<file path="src/rtl/regfile_wb_scheduler_pkg.sv">
// Shared constants for the register-file writeback scheduler: widths and
// the source ids used to index the arbiter request/grant vectors.
package regfile_wb_scheduler_pkg;

    localparam int XLEN    = 64;
    localparam int AW      = 5;
    localparam int NREG    = 1 << AW;

    localparam int SRC_ALU = 0;
    localparam int SRC_MEM = 1;

endpackage

</file>
<file path="src/rtl/regfile_wb_scheduler_rr_arb2.sv">
// Two-way round-robin arbiter: a lone requester always wins, and on a tie
// the source that did not win the last transfer is granted.
module regfile_wb_scheduler_rr_arb2
    import regfile_wb_scheduler_pkg::*;
(
    input  logic       clk,
    input  logic       reset,
    input  logic [1:0] req,
    input  logic       update,
    output logic [1:0] gnt
);

    logic last_grant;

    // Grants are withheld during reset so no source sees ready.
    always_comb begin
        gnt = 2'b00;
        if (!reset) begin
            if (req[SRC_ALU] && (!req[SRC_MEM] || last_grant == 1'b1)) begin
                gnt[SRC_ALU] = 1'b1;
            end else if (req[SRC_MEM]) begin
                gnt[SRC_MEM] = 1'b1;
            end
        end
    end

    always_ff @(posedge clk) begin
        if (reset) begin
            last_grant <= 1'b1;
        end else if (update) begin
            last_grant <= gnt[SRC_MEM];
        end
    end

endmodule

</file>
<file path="src/rtl/regfile_wb_scheduler.sv">
// Writeback scheduler: arbitrates ALU/load results onto the single register
// file write port, registers the write, and tracks a busy scoreboard.
module regfile_wb_scheduler
    import regfile_wb_scheduler_pkg::*;
(
    input  logic            clk,
    input  logic            reset,
    input  logic            s0_valid,
    input  logic [AW-1:0]   s0_rd,
    input  logic [XLEN-1:0] s0_data,
    output logic            s0_ready,
    input  logic            s1_valid,
    input  logic [AW-1:0]   s1_rd,
    input  logic [XLEN-1:0] s1_data,
    output logic            s1_ready,
    input  logic            issue_valid,
    input  logic [AW-1:0]   issue_rd,
    input  logic [AW-1:0]   issue_rs1,
    input  logic [AW-1:0]   issue_rs2,
    output logic            hazard,
    output logic            RegWrite,
    output logic [AW-1:0]   RD,
    output logic [XLEN-1:0] WriteData,
    output logic [NREG-1:0] busy
);

    logic [1:0]      gnt;
    logic            xfer;
    logic [AW-1:0]   sel_rd;
    logic [XLEN-1:0] sel_data;
    logic [NREG-1:0] busy_next;

    regfile_wb_scheduler_rr_arb2 u_rr_arb2 (
        .clk    (clk),
        .reset  (reset),
        .req    ({s1_valid, s0_valid}),
        .update (xfer),
        .gnt    (gnt)
    );

    assign s0_ready = gnt[SRC_ALU];
    assign s1_ready = gnt[SRC_MEM];
    assign xfer     = (s0_valid & gnt[SRC_ALU]) | (s1_valid & gnt[SRC_MEM]);
    assign sel_rd   = gnt[SRC_MEM] ? s1_rd   : s0_rd;
    assign sel_data = gnt[SRC_MEM] ? s1_data : s0_data;

    // Writes to x0 are consumed but never reach the register file.
    always_ff @(posedge clk) begin
        if (reset) begin
            RegWrite  <= 1'b0;
            RD        <= '0;
            WriteData <= '0;
        end else if (xfer) begin
            RegWrite  <= (sel_rd != '0);
            RD        <= sel_rd;
            WriteData <= sel_data;
        end else begin
            RegWrite  <= 1'b0;
        end
    end

    // Set is applied after clear so a new producer of the same rd wins.
    always_comb begin
        busy_next = busy;
        if (RegWrite) begin
            busy_next[RD] = 1'b0;
        end
        if (issue_valid && issue_rd != '0) begin
            busy_next[issue_rd] = 1'b1;
        end
        busy_next[0] = 1'b0;
    end

    always_ff @(posedge clk) begin
        if (reset) begin
            busy <= '0;
        end else begin
            busy <= busy_next;
        end
    end

    assign hazard = ((issue_rs1 != '0) & busy[issue_rs1]) |
                    ((issue_rs2 != '0) & busy[issue_rs2]);

endmodule
</file>
<file path="config.mk">
export PLATFORM = asap7
export DESIGN_NAME = regfile_wb_scheduler
export DESIGN_NICKNAME = d
export VERILOG_FILES = /design/src/rtl/regfile_wb_scheduler_pkg.sv /design/src/rtl/regfile_wb_scheduler_rr_arb2.sv /design/src/rtl/regfile_wb_scheduler.sv
export SDC_FILE = /design/constraint.sdc
export NUM_CORES = 1
export LEC_CHECK = 0
export ABC_AREA = 1
export BUFFER_PORTS_ARGS = -buffer_cell BUFx2_ASAP7_75t_R
export CAP_MARGIN = 30
export CORE_MARGIN = 2
export CORE_UTILIZATION = 52
export CORNER = BC
export CTS_CLUSTER_SIZE = 28
export DETAILED_ROUTE_END_ITERATION = 10
export HOLD_SLACK_MARGIN = 5.0
export PLACE_DENSITY_LB_ADDON = 0.2
export SLEW_MARGIN = 20
export SYNTH_ARGS = -nofsm -noshare
export SYNTH_HDL_FRONTEND = slang
export SYNTH_SLANG_ARGS = --single-unit
</file>
<file path="constraint.sdc">
# times in ps, capacitances in fF
create_clock -name clk -period 239 [get_ports clk]
set_input_delay 23.9 -clock clk [delete_from_list [all_inputs] [get_ports clk]]
set_output_delay 23.9 -clock clk [all_outputs]
set_load 1 [all_outputs]
</file>
<file path="asap7_excerpts/config.mk">
# Some lines of asap7/config.mk
# A value set with ?= is a default, which the design's own settings replace.
export DONT_USE_CELLS          = *x1p*_ASAP7* *xp*_ASAP7*
export DONT_USE_CELLS          += SDF* ICG*
export MIN_ROUTING_LAYER       ?= M2
export MIN_CLK_ROUTING_LAYER   ?= M4
export MAX_ROUTING_LAYER       ?= M7
</file>
<file path="asap7_excerpts/tech.lef">
# Some lines of asap7/lef/asap7_tech_1x_201209.lef
LAYER M2
  TYPE ROUTING ;
  DIRECTION HORIZONTAL ;
  WIDTH 0.018 ;
  PITCH 0.045 0.036 ;
END M2
LAYER M3
  TYPE ROUTING ;
  DIRECTION VERTICAL ;
  PITCH 0.036 ;
  WIDTH 0.018 ;
END M3
LAYER M4
  TYPE ROUTING ;
  DIRECTION HORIZONTAL ;
  PITCH 0.048 ;
  WIDTH 0.024 ;
END M4
LAYER M5
  TYPE ROUTING ;
  DIRECTION VERTICAL ;
  PITCH 0.048 ;
  WIDTH 0.024 ;
END M5
LAYER M6
  TYPE ROUTING ;
  DIRECTION HORIZONTAL ;
  PITCH 0.064 ;
  WIDTH 0.032 ;
END M6
LAYER M7
  TYPE ROUTING ;
  DIRECTION VERTICAL ;
  PITCH 0.064 ;
  WIDTH 0.032 ;
  TYPE ROUTING ;
  DIRECTION VERTICAL ;
END M7
# Some lines of asap7/lef/asap7sc7p5t_28_R_1x_220121a.lef
SITE asap7sc7p5t
  CLASS CORE ;
  SIZE 0.054 BY 0.270 ;
END asap7sc7p5t
</file>
<file path="asap7_excerpts/setRC.tcl">
# Some lines of asap7/setRC.tcl
# Resistance in kohm and capacitance in fF, per um of wire. Final timing uses extracted values instead.
set_layer_rc -layer M2 -resistance 4.62311E-02 -capacitance 1.84542E-01
set_layer_rc -layer M3 -resistance 3.63251E-02 -capacitance 1.53955E-01
set_layer_rc -layer M4 -resistance 2.03083E-02 -capacitance 1.89434E-01
set_layer_rc -layer M5 -resistance 1.93005E-02 -capacitance 1.71593E-01
set_layer_rc -layer M6 -resistance 1.18619E-02 -capacitance 1.76146E-01
set_layer_rc -layer M7 -resistance 1.25311E-02 -capacitance 1.47030E-01
set_wire_rc -signal -resistance 3.23151E-02 -capacitance 1.73323E-01
set_wire_rc -clock -resistance 5.13971E-02 -capacitance 1.44549E-01
</file>
<file path="asap7_excerpts/cells.lib">
/* An excerpt, not the whole library; the values are those that the flow read. It holds, for a
   selection of cell families, the type with the most total area after synthesis of run 1. It also
   covers part of the worst setup path after layout of run 1. Delay tables are given for some arcs
   of that path, cut to the rows and columns near its slews and loads. All files have the units and
   conditions of the first. Other cells, attributes and tables are omitted. */
/* asap7/lib/NLDM/asap7sc7p5t_AO_RVT_FF_nldm_211120.lib.gz */
library (asap7sc7p5t_AO_RVT_FF_nldm_211120) {
  delay_model : table_lookup;
  capacitive_load_unit (1,ff);
  leakage_power_unit : "1pW";
  time_unit : "1ps";
  voltage_unit : "1V";
  nom_temperature : 0;
  nom_voltage : 0.77;
  operating_conditions (PVT_0P77V_0C) {
    process : 1;
    temperature : 0;
    voltage : 0.77;
  }
  lu_table_template (delay_template_7x7_x1) {
    variable_1 : input_net_transition;
    variable_2 : total_output_net_capacitance;
  }
  cell (AOI21x1_ASAP7_75t_R) {
    area : 0.11664;
    leakage_power () {
      value : 80.7926;
    }
    pin (Y) {
      direction : output;
      function : "(!A1 * !B) + (!A2 * !B)";
      max_capacitance : 23.04;
      timing () {
        related_pin : "A2";
        timing_sense : negative_unate;
        timing_type : combinational;
        cell_rise (delay_template_7x7_x1) {
          index_1 ("5, 10");
          index_2 ("0.72, 1.44");
          values ( \
            "7.57595, 9.43794", \
            "8.77546, 10.6628" \
          );
        }
        cell_fall (delay_template_7x7_x1) {
          index_1 ("80, 160");
          index_2 ("0.72, 1.44");
          values ( \
            "12.1806, 15.0858", \
            "14.5163, 18.3379" \
          );
        }
      }
    }
    pin (A1) {
      direction : input;
      capacitance : 1.23979;
    }
    pin (A2) {
      direction : input;
      capacitance : 1.08977;
    }
    pin (B) {
      direction : input;
      capacitance : 1.24162;
    }
  }
}
/* asap7/lib/NLDM/asap7sc7p5t_INVBUF_RVT_FF_nldm_220122.lib.gz */
library (asap7sc7p5t_INVBUF_RVT_FF_nldm_211120) {
  lu_table_template (delay_template_7x7_x1) {
    variable_1 : input_net_transition;
    variable_2 : total_output_net_capacitance;
  }
  cell (BUFx2_ASAP7_75t_R) {
    area : 0.0729;
    pin (Y) {
      direction : output;
      function : "A";
      max_capacitance : 92.16;
      timing () {
        related_pin : "A";
        timing_sense : positive_unate;
        timing_type : combinational;
        cell_fall (delay_template_7x7_x1) {
          index_1 ("10, 20, 40");
          index_2 ("1.44, 2.88, 5.76");
          values ( \
            "15.033, 17.2451, 21.0313", \
            "18.1586, 20.3794, 24.1683", \
            "22.9131, 25.2633, 29.1814" \
          );
        }
      }
    }
    pin (A) {
      direction : input;
      capacitance : 0.577042;
    }
  }
  cell (INVx1_ASAP7_75t_R) {
    area : 0.04374;
    pin (Y) {
      direction : output;
      function : "!A";
      max_capacitance : 46.08;
      timing () {
        related_pin : "A";
        timing_sense : negative_unate;
        timing_type : combinational;
        cell_rise (delay_template_7x7_x1) {
          index_1 ("20, 40");
          index_2 ("1.44, 2.88");
          values ( \
            "11.5546, 16.0743", \
            "15.3862, 21.4407" \
          );
        }
      }
    }
    pin (A) {
      direction : input;
      capacitance : 0.683716;
    }
  }
}
/* asap7/lib/NLDM/asap7sc7p5t_SIMPLE_RVT_FF_nldm_211120.lib.gz */
library (asap7sc7p5t_SIMPLE_RVT_FF_nldm_250407) {
  lu_table_template (delay_template_7x7) {
    variable_1 : input_net_transition;
    variable_2 : total_output_net_capacitance;
  }
  cell (AND3x1_ASAP7_75t_R) {
    area : 0.08748;
    cell_leakage_power : 64.4823;
    leakage_power () {
      value : 64.4823;
    }
    pin (Y) {
      direction : output;
      function : "(A * B * C)";
      max_capacitance : 46.08;
    }
    pin (A) {
      direction : input;
      capacitance : 0.653322;
    }
    pin (B) {
      direction : input;
      capacitance : 0.612447;
    }
    pin (C) {
      direction : input;
      capacitance : 0.645417;
    }
  }
  cell (NAND2x2_ASAP7_75t_R) {
    area : 0.1458;
    pin (Y) {
      direction : output;
      function : "(!A) + (!B)";
      max_capacitance : 92.16;
      timing () {
        related_pin : "A";
        timing_sense : negative_unate;
        timing_type : combinational;
        cell_rise (delay_template_7x7) {
          index_1 ("20, 40");
          index_2 ("1.44, 2.88");
          values ( \
            "12.2252, 14.6549", \
            "16.3774, 19.5022" \
          );
        }
      }
    }
    pin (A) {
      direction : input;
      capacitance : 2.09909;
    }
    pin (B) {
      direction : input;
      capacitance : 2.22176;
    }
  }
}
/* asap7/lib/NLDM/asap7sc7p5t_SEQ_RVT_FF_nldm_220123.lib */
library (asap7sc7p5t_SEQ_RVT_FF_nldm_220123) {
  lu_table_template (delay_template_7x7) {
    variable_1 : input_net_transition;
    variable_2 : total_output_net_capacitance;
  }
  cell (DFFHQNx1_ASAP7_75t_R) {
    area : 0.2916;
    leakage_power () {
      value : 150.698;
    }
    pin (QN) {
      direction : output;
      function : "IQN";
      max_capacitance : 46.08;
      timing () {
        related_pin : "CLK";
        timing_sense : non_unate;
        timing_type : rising_edge;
        cell_fall (delay_template_7x7) {
          index_1 ("10, 20, 40");
          index_2 ("1.44, 2.88");
          values ( \
            "37.3171, 43.095", \
            "40.0331, 45.8049", \
            "43.9543, 49.7248" \
          );
        }
      }
    }
    pin (CLK) {
      direction : input;
      capacitance : 0.52201;
    }
    pin (D) {
      direction : input;
      capacitance : 0.62135;
    }
    ff (IQN,IQNN) {
      clocked_on : "CLK";
      next_state : "!D";
    }
  }
}
</file>
# Use of the excerpt's cells after synthesis of run 1
# lib_cell count area_um2
set synth_cells_by_type {}
lappend synth_cells_by_type {DFFHQNx1 102 29.743}
lappend synth_cells_by_type {AOI21x1 200 23.328}
lappend synth_cells_by_type {AND3x1 87 7.611}
lappend synth_cells_by_type {INVx1 120 5.249}
lappend synth_cells_by_type {BUFx2 46 3.353}
lappend synth_cells_by_type {NAND2x2 1 0.146}
lappend synth_cells_by_type {{other types (17)} 246 22.861}
lappend synth_cells_by_type {total 802 92.291}

# Slew, load and delay along the final worst setup path of run 1
# Extracted parasitics: loads include the wires, and delays are computed at the effective capacitance, not at the whole load.
dict set report layout_launch {
  path_kind {register to register}
  launch_clock_arrival_ps 49.2
}
# lib_cell pins edge_in_out wire_delay_in_ps in_slew_ps fanout load_cap_fF arc_delay_ps
set layout_arcs {}
lappend layout_arcs {DFFHQNx1 CLK->QN rise->fall 0.0 22.6 2 2.34 44.0}
lappend layout_arcs {INVx1 A->Y fall->rise 0.2 22.6 2 2.16 14.3}
lappend layout_arcs {NAND2x1 B->Y rise->fall 0.3 18.6 2 3.43 14.5}
lappend layout_arcs {NAND2x2 A->Y fall->rise 0.2 20.4 2 2.83 14.6}
lappend layout_arcs {BUFx6f A->Y rise->rise 0.1 16.1 71 88.50 28.4}
lappend layout_arcs {AOI21x1 A2->Y rise->fall 42.5 159.1 1 1.06 16.3}
lappend layout_arcs {BUFx2 A->Y fall->fall 0.1 27.1 1 1.53 19.9}
lappend layout_arcs {AOI21x1 A2->Y fall->rise 0.2 7.9 1 0.91 8.7}
lappend layout_arcs {BUFx2 A->Y rise->rise 0.1 16.2 1 1.01 15.3}
dict set report layout_path_end {
  arrival_ps 269.2
  required_ps 281.2
  setup_slack_ps 12.0
}

==> impl_metrics.toml, run 1 <==
[worst_setup_path]
crit_type = "flop to flop"
timing.rr.start = "u_rr_arb2.last_grant"
critPathBufInv = 4
cp_data_required_time_ps = 281
critPathMaxFanout = 71
worstSetupStartpoint = "u_rr_arb2.last_grant"
timing.rr.end = "WriteData[50]"
r2r_cells = 8
max_stage_delay_ps = 44
critical_path.top_delay_family = "buffers and inverters"
crit_path_end_kind = "flop"
cpMaxStageDelayCell = "DFFHQNx1"
reg2reg_slack_ps = 12
critPathLaunchType = "flop"
arrival_ps = 269
crit_chain = "INVx1, NAND2x1, NAND2x2, BUFx6f, AOI21x1, BUFx2, AOI21x1, BUFx2"

[sta]
fmax_mhz = 4410
tns_ps = 0
hold_viol = 0
fin_skew_ps = 3.80
report.final.slew_viol_count = 0
finalSetupViolations = 0
worst_pin_slew_ps = 164
fin_crit_ps = 227
period_share = 0.950
rsz0062_at_grt = "no"
hold_ws_ps = 6.89
relSlewSlack = 0.488

[job]
maxCapViolations = 0

[route]
drt-pass1-iter-count = 4
via_per_inst = 6.70
vias = 8986
drtAntennaViolNets = 0
routed_wl_um = 2890
drt_iter0_markers = 128
wl_per_cell_um = 2.15
drc = 0

[placed_design]
io_buffers = 261
gp_congestion = 0.560
dp_cells = 1114
hpwlAfterDp_um = 2020

[clock_network]
cts_root_buf = "BUFx4"
htree_levels = 3
cts.clk_slew.worst_paths_ps = 23
clock-sinks = 102
cts_tree = "done"
cts_resized = 0
clockBufferDepth = 2
clkLatencyLatePin_ps = 50
cts_made_buffers = 9

[yosys]
synth_area_leader_cell = "DFFHQNx1"
netlist_area_um2 = 92.3
synth-seq-cells = 102
syn_inst = 802
synth_common_cells = "200 x AOI21x1, 120 x INVx1, 102 x DFFHQNx1"
yosysSeqAreaShare = 0.322
synth_area_leaders = "DFFHQNx1 32%, AOI21x1 25%, AO21x1 9.4%"
synth_top_area_share = 0.322
synth_most_common_cell = "AOI21x1"
async_flop_share = 0
yosys_most_used_dff = "DFFHQNx1"
synth_warnings = 1
synth_cell_types = 23
synth_nets = 960
syn_area_per_cell_um2 = 0.115

[finish]
syn2layout_area_growth_pct = 39.1
seq_area_um2 = 29.7
antenna_cells_inserted = 0
n_fill_cell = 870
final_core_util = 0.749
multi_input_area_um2 = 52.1
num-nets-final = 1398
stdcell_count = 1341
drive_gt1_frac = 0.429

[hold_path]
hold_depth = 5
hold_class = "input port to flop"
worst_hold_path.endpoint = "WriteData[31]"
min_from = "s1_data[31]"

[power_and_ir_drop]
peakVddDrop_mv = 4.95
totalPowerFinal_mw = 1.71
p_per_area_nw_per_um2 = 13300
leakagePower_nw = 71.9

[global_route]
grt_pass1_wl_um = 4470
grt-ovfl-total = 0
grt_max_degree = 66
grt_usage = 0.114
grt_pass1_vias = 8635

[floorplanning]
start_util = 0.538
ios = 263
core_area_um2 = 171
num_rows = 48
die_w_um = 17.3
dieArea_um2 = 300
die_y_um = 17.3

[outcome]
status = "completed"
## area by class of cell
| cell class | instances | share of cell area |
|---|---|---|
| clock inverters | 1 | 0.000568 |
| tie cells | 1 | 0.000341 |
| clock buffers | 15 | 0.0153 |
| well taps | 96 | 0.0218 |
| repair buffers | 487 | 0.282 |
| flip-flops and latches | 102 | 0.232 |
| inverters | 123 | 0.0423 |
| multi-input cells | 516 | 0.406 |
## flip-flops by register name, indices dropped and copies added, names as in the netlist
| signal | count |
|---|---|
| u_rr_arb2.last_grant | 1 |
| busy | 31 |
| RegWrite | 1 |
| RD | 5 |
| WriteData | 64 |
## kinds of logic after synthesis
kind of cell	after synthesis	share of synthesized area
buf+inv	183	0.112
simple gates	175	0.168
flops	102	0.322
compound gates	341	0.397
other cells	1	0.000474
## worst reg2reg max path, stage delays in order (launching register included)
cell and delay, ps:
DFFHQNx1 44, INVx1 15, NAND2x1 15, NAND2x2 15, BUFx6f 29, AOI21x1 59
BUFx2 20, AOI21x1 9, BUFx2 15
## per-stage QoR
stage	cell area [um2]	setup slack, ps
floorplan	92.3	53.9
global route	128	10.6
finish	128	12.0
global placement	111	33.4
CTS	128	9.08
detailed placement	111	31.7
## power by group
part           total [mW]  internal (mW)  switching (mW)  leakage, nW
sequential          0.731          0.699          0.0313         16.5
clock               0.427          0.207           0.220         1.68
combinational       0.552          0.270           0.281         53.7
## worst max-delay path by stage
stage	to	slack (ps)	cells past startpoint
after floorplan	RD[0]	54	9
after CTS	WriteData[16]	9	9
after global routing	WriteData[50]	11	8
final	WriteData[50]	12	8
after global placement	WriteData[18]	33	7
after detailed placement	WriteData[14]	32	7
## timing repair
action / CTS / global route
setup buffers: 0 / 0
hold buffers: 208 / 4
setup endpoints to repair: 0 / 4
hold endpoints to repair: 70 / 4
## placed cells by master, fill, tap and decap left out, drive strengths merged
cell type  count
AND2           4
AND3          87
AO21          99
AO32           1
AOI21        200
AOI211         1
BUF          502
DFFHQN       102
INV          124
NAND2         73
NOR2           9
OA21          21
OAI21         19
OR2            1
OR3            1
TIELO          1
## routing by layer
layer	vias to the layer above	wire, um	GRT usage
M1	3532	-	-
M2	4586	916	0.215
M3	702	1400	0.238
M4	160	405	0.0617
M5	4	164	0.0397
M6	2	0	0
M7	-	0	0
Note: power is estimated with default switching activity, not from simulation.
==> run 2: changes to the inputs <==
- SETUP_SLACK_MARGIN: not set -> 40.0
==> impl_metrics.toml, run 2 (synthesized netlist as in run 1, its figures left out) <==
[sta]
fmax_mhz = 4690
relSlewSlack = 0.569
period_share = 0.893
tns_ps = 0
worst_pin_slew_ps = 138
finalSetupViolations = 0
report.final.slew_viol_count = 0
hold_viol = 0
hold_ws_ps = 5.85
worst_slack_ps = 25.6
fin_skew_ps = 3.35
rsz0062_at_grt = "yes"
fin_crit_ps = 213

[hold_path]
min_from = "s1_data[52]"
hold_depth = 5
worst_hold_path.endpoint = "WriteData[52]"
hold_class = "input port to flop"

[worst_setup_path]
cp_data_required_time_ps = 215
critPathLaunchType = "flop"
crit_type = "flop to output pin"
timing.rr.start = "u_rr_arb2.last_grant"
critPathMaxFanout = 3
crit_path_end_kind = "output pin"
timing.rr.end = "WriteData[55]"
r2r_cells = 8
arrival_ps = 190
reg2reg_slack_ps = 38

[finish]
largest_register_ffs = 64
largest-register = "WriteData"
num-nets-final = 1399
final_cell_mix = "470 x BUFx2, 200 x AOI21x1, 120 x INVx1"
final_common_cell = "BUFx2"
syn2layout_area_growth_pct = 39.8
fin_area_um2 = 129
stdcell_count = 1342
antenna_cells_inserted = 0
final_core_util = 0.752
reg_top3 = "WriteData (64), busy (31), RD (5)"
drive_gt1_frac = 0.430

[placed_design]
dp_cells = 1114
pre_cts_ws_ps = 31.7
hpwlAfterDp_um = 2020
gp_congestion = 0.560
io_buffers = 261
place_area_um2 = 111

[route]
drc = 0
vias = 9088
drtAntennaViolNets = 0
routed-wl-m4_um = 413
routed_wl_um = 2950
wl_m3_um = 1430
via_per_inst = 6.77
drt-pass1-iter-count = 4
routedLengthm2_um = 930
wl_per_cell_um = 2.20
drt_iter0_markers = 136

[clock_network]
clockBufferDepth = 2
clock-sinks = 102
clkLatencyLatePin_ps = 49
cts_root_buf = "BUFx4"
cts.clk_slew.worst_paths_ps = 23
cts_made_buffers = 9
cts_tree = "done"
htree_levels = 3

[floorplanning]
die_w_um = 17.3
core_area_um2 = 171
num_rows = 48
ios = 263
die_y_um = 17.3
start_util = 0.538
dieArea_um2 = 300

[global_route]
grt_pass1_vias = 8671
grt-ovfl-total = 0
grt_pass1_wl_um = 4550
grt_max_degree = 66
grt_usage = 0.116

[outcome]
status = "completed"

[power_and_ir_drop]
p_per_area_nw_per_um2 = 13200
peakVddDrop_mv = 5.09
leakagePower_nw = 73.0
totalPowerFinal_mw = 1.71

[job]
maxCapViolations = 0
run 2: cell types whose count changed in the layout (fill, tap and decap cells not counted), sizes merged:
cell	change
BUF	+1
run 2: how the worst max path moves through the flow:
stage                              start       endpoint
floorplan           u_rr_arb2.last_grant          RD[0]
global placement    u_rr_arb2.last_grant  WriteData[18]
detailed placement  u_rr_arb2.last_grant  WriteData[14]
CTS                              busy[1]         hazard
global route                     busy[1]         hazard
finish                           busy[1]         hazard
run 2: timing repair:
| item | in CTS | in global routing |
|---|---|---|
| gates resized for setup | 4 | 14 |
| endpoints found under the hold margin | 70 | 3 |
| pin swaps | 4 | 1 |
| setup endpoints to repair | 24 | 58 |
| hold buffers | 205 | 3 |
| setup buffers | 2 | 2 |
run 2: final cells by class:
class / instances / area [um2]
Fill cell: 860 / 42.5
Sequential cell: 102 / 29.8
Timing Repair Buffer: 488 / 36.8
Inverter: 123 / 5.44
Clock buffer: 15 / 1.97
Clock inverter: 1 / 0.0729
Tap cell: 96 / 2.80
Tie cell: 1 / 0.0437
Multi-Input combinational cell: 516 / 52.1
run 2: critical path, cell delays in order (launching register included):
cell      delay [ps]
DFFHQNx1          48
INVx1             12
AO21x1            17
AND2x2            15
AOI21x1            9
NAND2x1            9
AOI21x1           10
OAI21x1            7
BUFx3             13
run 2: layer usage:
layer | GRT usage | vias up | share of wire
M1 | - | 3534 | -
M2 | 0.224 | 4636 | 0.32
M3 | 0.240 | 742 | 0.48
M4 | 0.0606 | 172 | 0.14
M5 | 0.0419 | 2 | 0.059
M6 | 0 | 2 | 0
M7 | 0 | - | 0
run 2: power by group:
| part | switching (mW) | internal [mW] |
|---|---|---|
| logic | 0.282 | 0.269 |
| registers | 0.0314 | 0.700 |
| clock network | 0.220 | 0.207 |
==> run 3: changes to the inputs <==
==> constraint.sdc (replaced) <==
# times in ps, capacitances in fF
create_clock -name clk -period 239 [get_ports clk]
set_input_delay 47.8 -clock clk [delete_from_list [all_inputs] [get_ports clk]]
set_output_delay 47.8 -clock clk [all_outputs]
set_load 1 [all_outputs]
==> impl_metrics.toml, run 3 (synthesized netlist as in run 1, its figures left out) <==
[global_route]
busiest_layer = "M2"
grt_pass1_vias = 7430
m3_usage = 0.180
grt_use_m4 = 0.0668
grt-ovfl-total = 0
grtUsagem2 = 0.194
grt_usage = 0.0982
grt_max_degree = 66
grt_pass1_wl_um = 3830

[route]
drt_iter0_markers = 168
drtAntennaViolNets = 0
drt-pass1-iter-count = 4
vias = 7791
drc = 0
routed_wl_um = 2490
wl_m3_um = 1090
routedLengthm2_um = 838
wl_per_cell_um = 2.18
routed-wl-m4_um = 378
via_per_inst = 6.82

[floorplanning]
core_area_um2 = 171
ios = 263
die_w_um = 17.3
dieArea_um2 = 300
start_util = 0.538
die_y_um = 17.3
num_rows = 48

[finish]
final_cell_mix = "261 x BUFx2, 200 x AOI21x1, 117 x INVx1"
largest-register = "WriteData"
n_fill_cell = 1032
antenna_cells_inserted = 0
seq_area_um2 = 29.8
multi_input_area_um2 = 52.1
final_core_util = 0.668
largest_register_ffs = 64
reg_top3 = "WriteData (64), busy (31), RD (5)"
syn2layout_area_growth_pct = 24.0
num-nets-final = 1199
drive_gt1_frac = 0.326
final_common_cell = "BUFx2"

[sta]
report.final.slew_viol_count = 0
period_share = 1.00
hold_viol = 0
rsz0062_at_grt = "yes"
fin_skew_ps = 2.62
relSlewSlack = 0.708
fmax_mhz = 4160
hold_ws_ps = 10.0
finalSetupViolations = 1
fin_crit_ps = 240
worst_pin_slew_ps = 93.3
worst_slack_ps = -1.13

[worst_setup_path]
critPathMaxFanout = 3
crit_type = "flop to output pin"
crit_path_end_kind = "output pin"
crit_top_cell = "AOI21x1"
cpMaxStageDelayCell = "DFFHQNx1"
cp_data_required_time_ps = 191
crit_chain = "INVx1, AO21x1, AND2x2, AOI21x1, NAND2x1, AOI21x1, OAI21x1, BUFx3"
arrival_ps = 192
max_stage_delay_ps = 49
critPathLaunchType = "flop"

[hold_path]
hold_class = "input port to flop"

[clock_network]
cts_root_buf = "BUFx4"
cts.clk_slew.worst_paths_ps = 22
cts_tree = "done"
clockBufferDepth = 2
cts_made_buffers = 9
clock-sinks = 102
htree_levels = 3
clkLatencyLatePin_ps = 49

[power_and_ir_drop]
peakVddDrop_mv = 4.06
p_per_area_nw_per_um2 = 13500
leakagePower_nw = 64.5

[outcome]
violations = "negative setup slack"
status = "finished with violations"

[placed_design]
io_buffers = 261
hpwlAfterDp_um = 2020
gp_congestion = 0.556
pre_cts_ws_ps = 15.2

[job]
maxCapViolations = 0
## run 3: cell types whose count changed in the layout (fill, tap and decap cells not counted), sizes merged
cell  change
BUF     -201
INV       +1
## run 3: area by class of cell
cell class              count  share of cell area
flip-flops and latches    102               0.260
well taps                  96              0.0245
clock inverters             2             0.00153
tie cells                   1            0.000382
multi-input cells         516               0.455
repair buffers            288               0.198
clock buffers              14              0.0124
inverters                 123              0.0481
## run 3: path summary, 6_finish.rpt
check	from	endpoint	slack, ps	depth (start not counted)
min reg2reg	WriteData[35]	WriteData[35]	46	2
min	s0_data[31]	WriteData[31]	10	3
max	busy[1]	hazard	-1	8
max reg2reg	u_rr_arb2.last_grant	WriteData[61]	47	8
## run 3: timing repair
| action | CTS | global route |
|---|---|---|
| resized for setup | 6 | 8 |
| hold endpoints to repair | 1 | 0 |
| hold buffers | 1 | 0 |
| pin swaps | 6 | 4 |
| setup buffers | 5 | 2 |
| setup endpoints to repair | 3 | 65 |
## run 3: report_power, final
part | switching [mW] | total, mW | internal [mW]
clock | 0.216 | 0.353 | 0.137
combinational | 0.254 | 0.465 | 0.210
sequential | 0.0299 | 0.730 | 0.700
total | 0.500 | 1.55 | 1.05
## run 3: routing by layer
layer  vias to the layer above  share of wire
M7                           -              0
M6                           4              0
M5                           4          0.074
M4                         159           0.15
M3                         519           0.44
M2                        3971           0.34
M1                        3134              -
## run 3: stage by stage
step	cell area, um2	instances	setup TNS, ps	power, mW
floorplan	92.4	802	0	1.07
global placement	111	1117	0	1.21
detailed placement	112	1118	0	1.21
CTS	114	1140	-2.44	1.55
global route	114	1142	-8.11	1.60
finish	114	1142	-1.13	1.55
## run 3: critical path: cells and delay by family, from the launching register on
kind / cells / cell delay [ps]
DFF: 1 / 49
and+or+nand+nor: 2 / 24
buffers and inverters: 2 / 26
AOI/OAI and AO/OA: 4 / 44
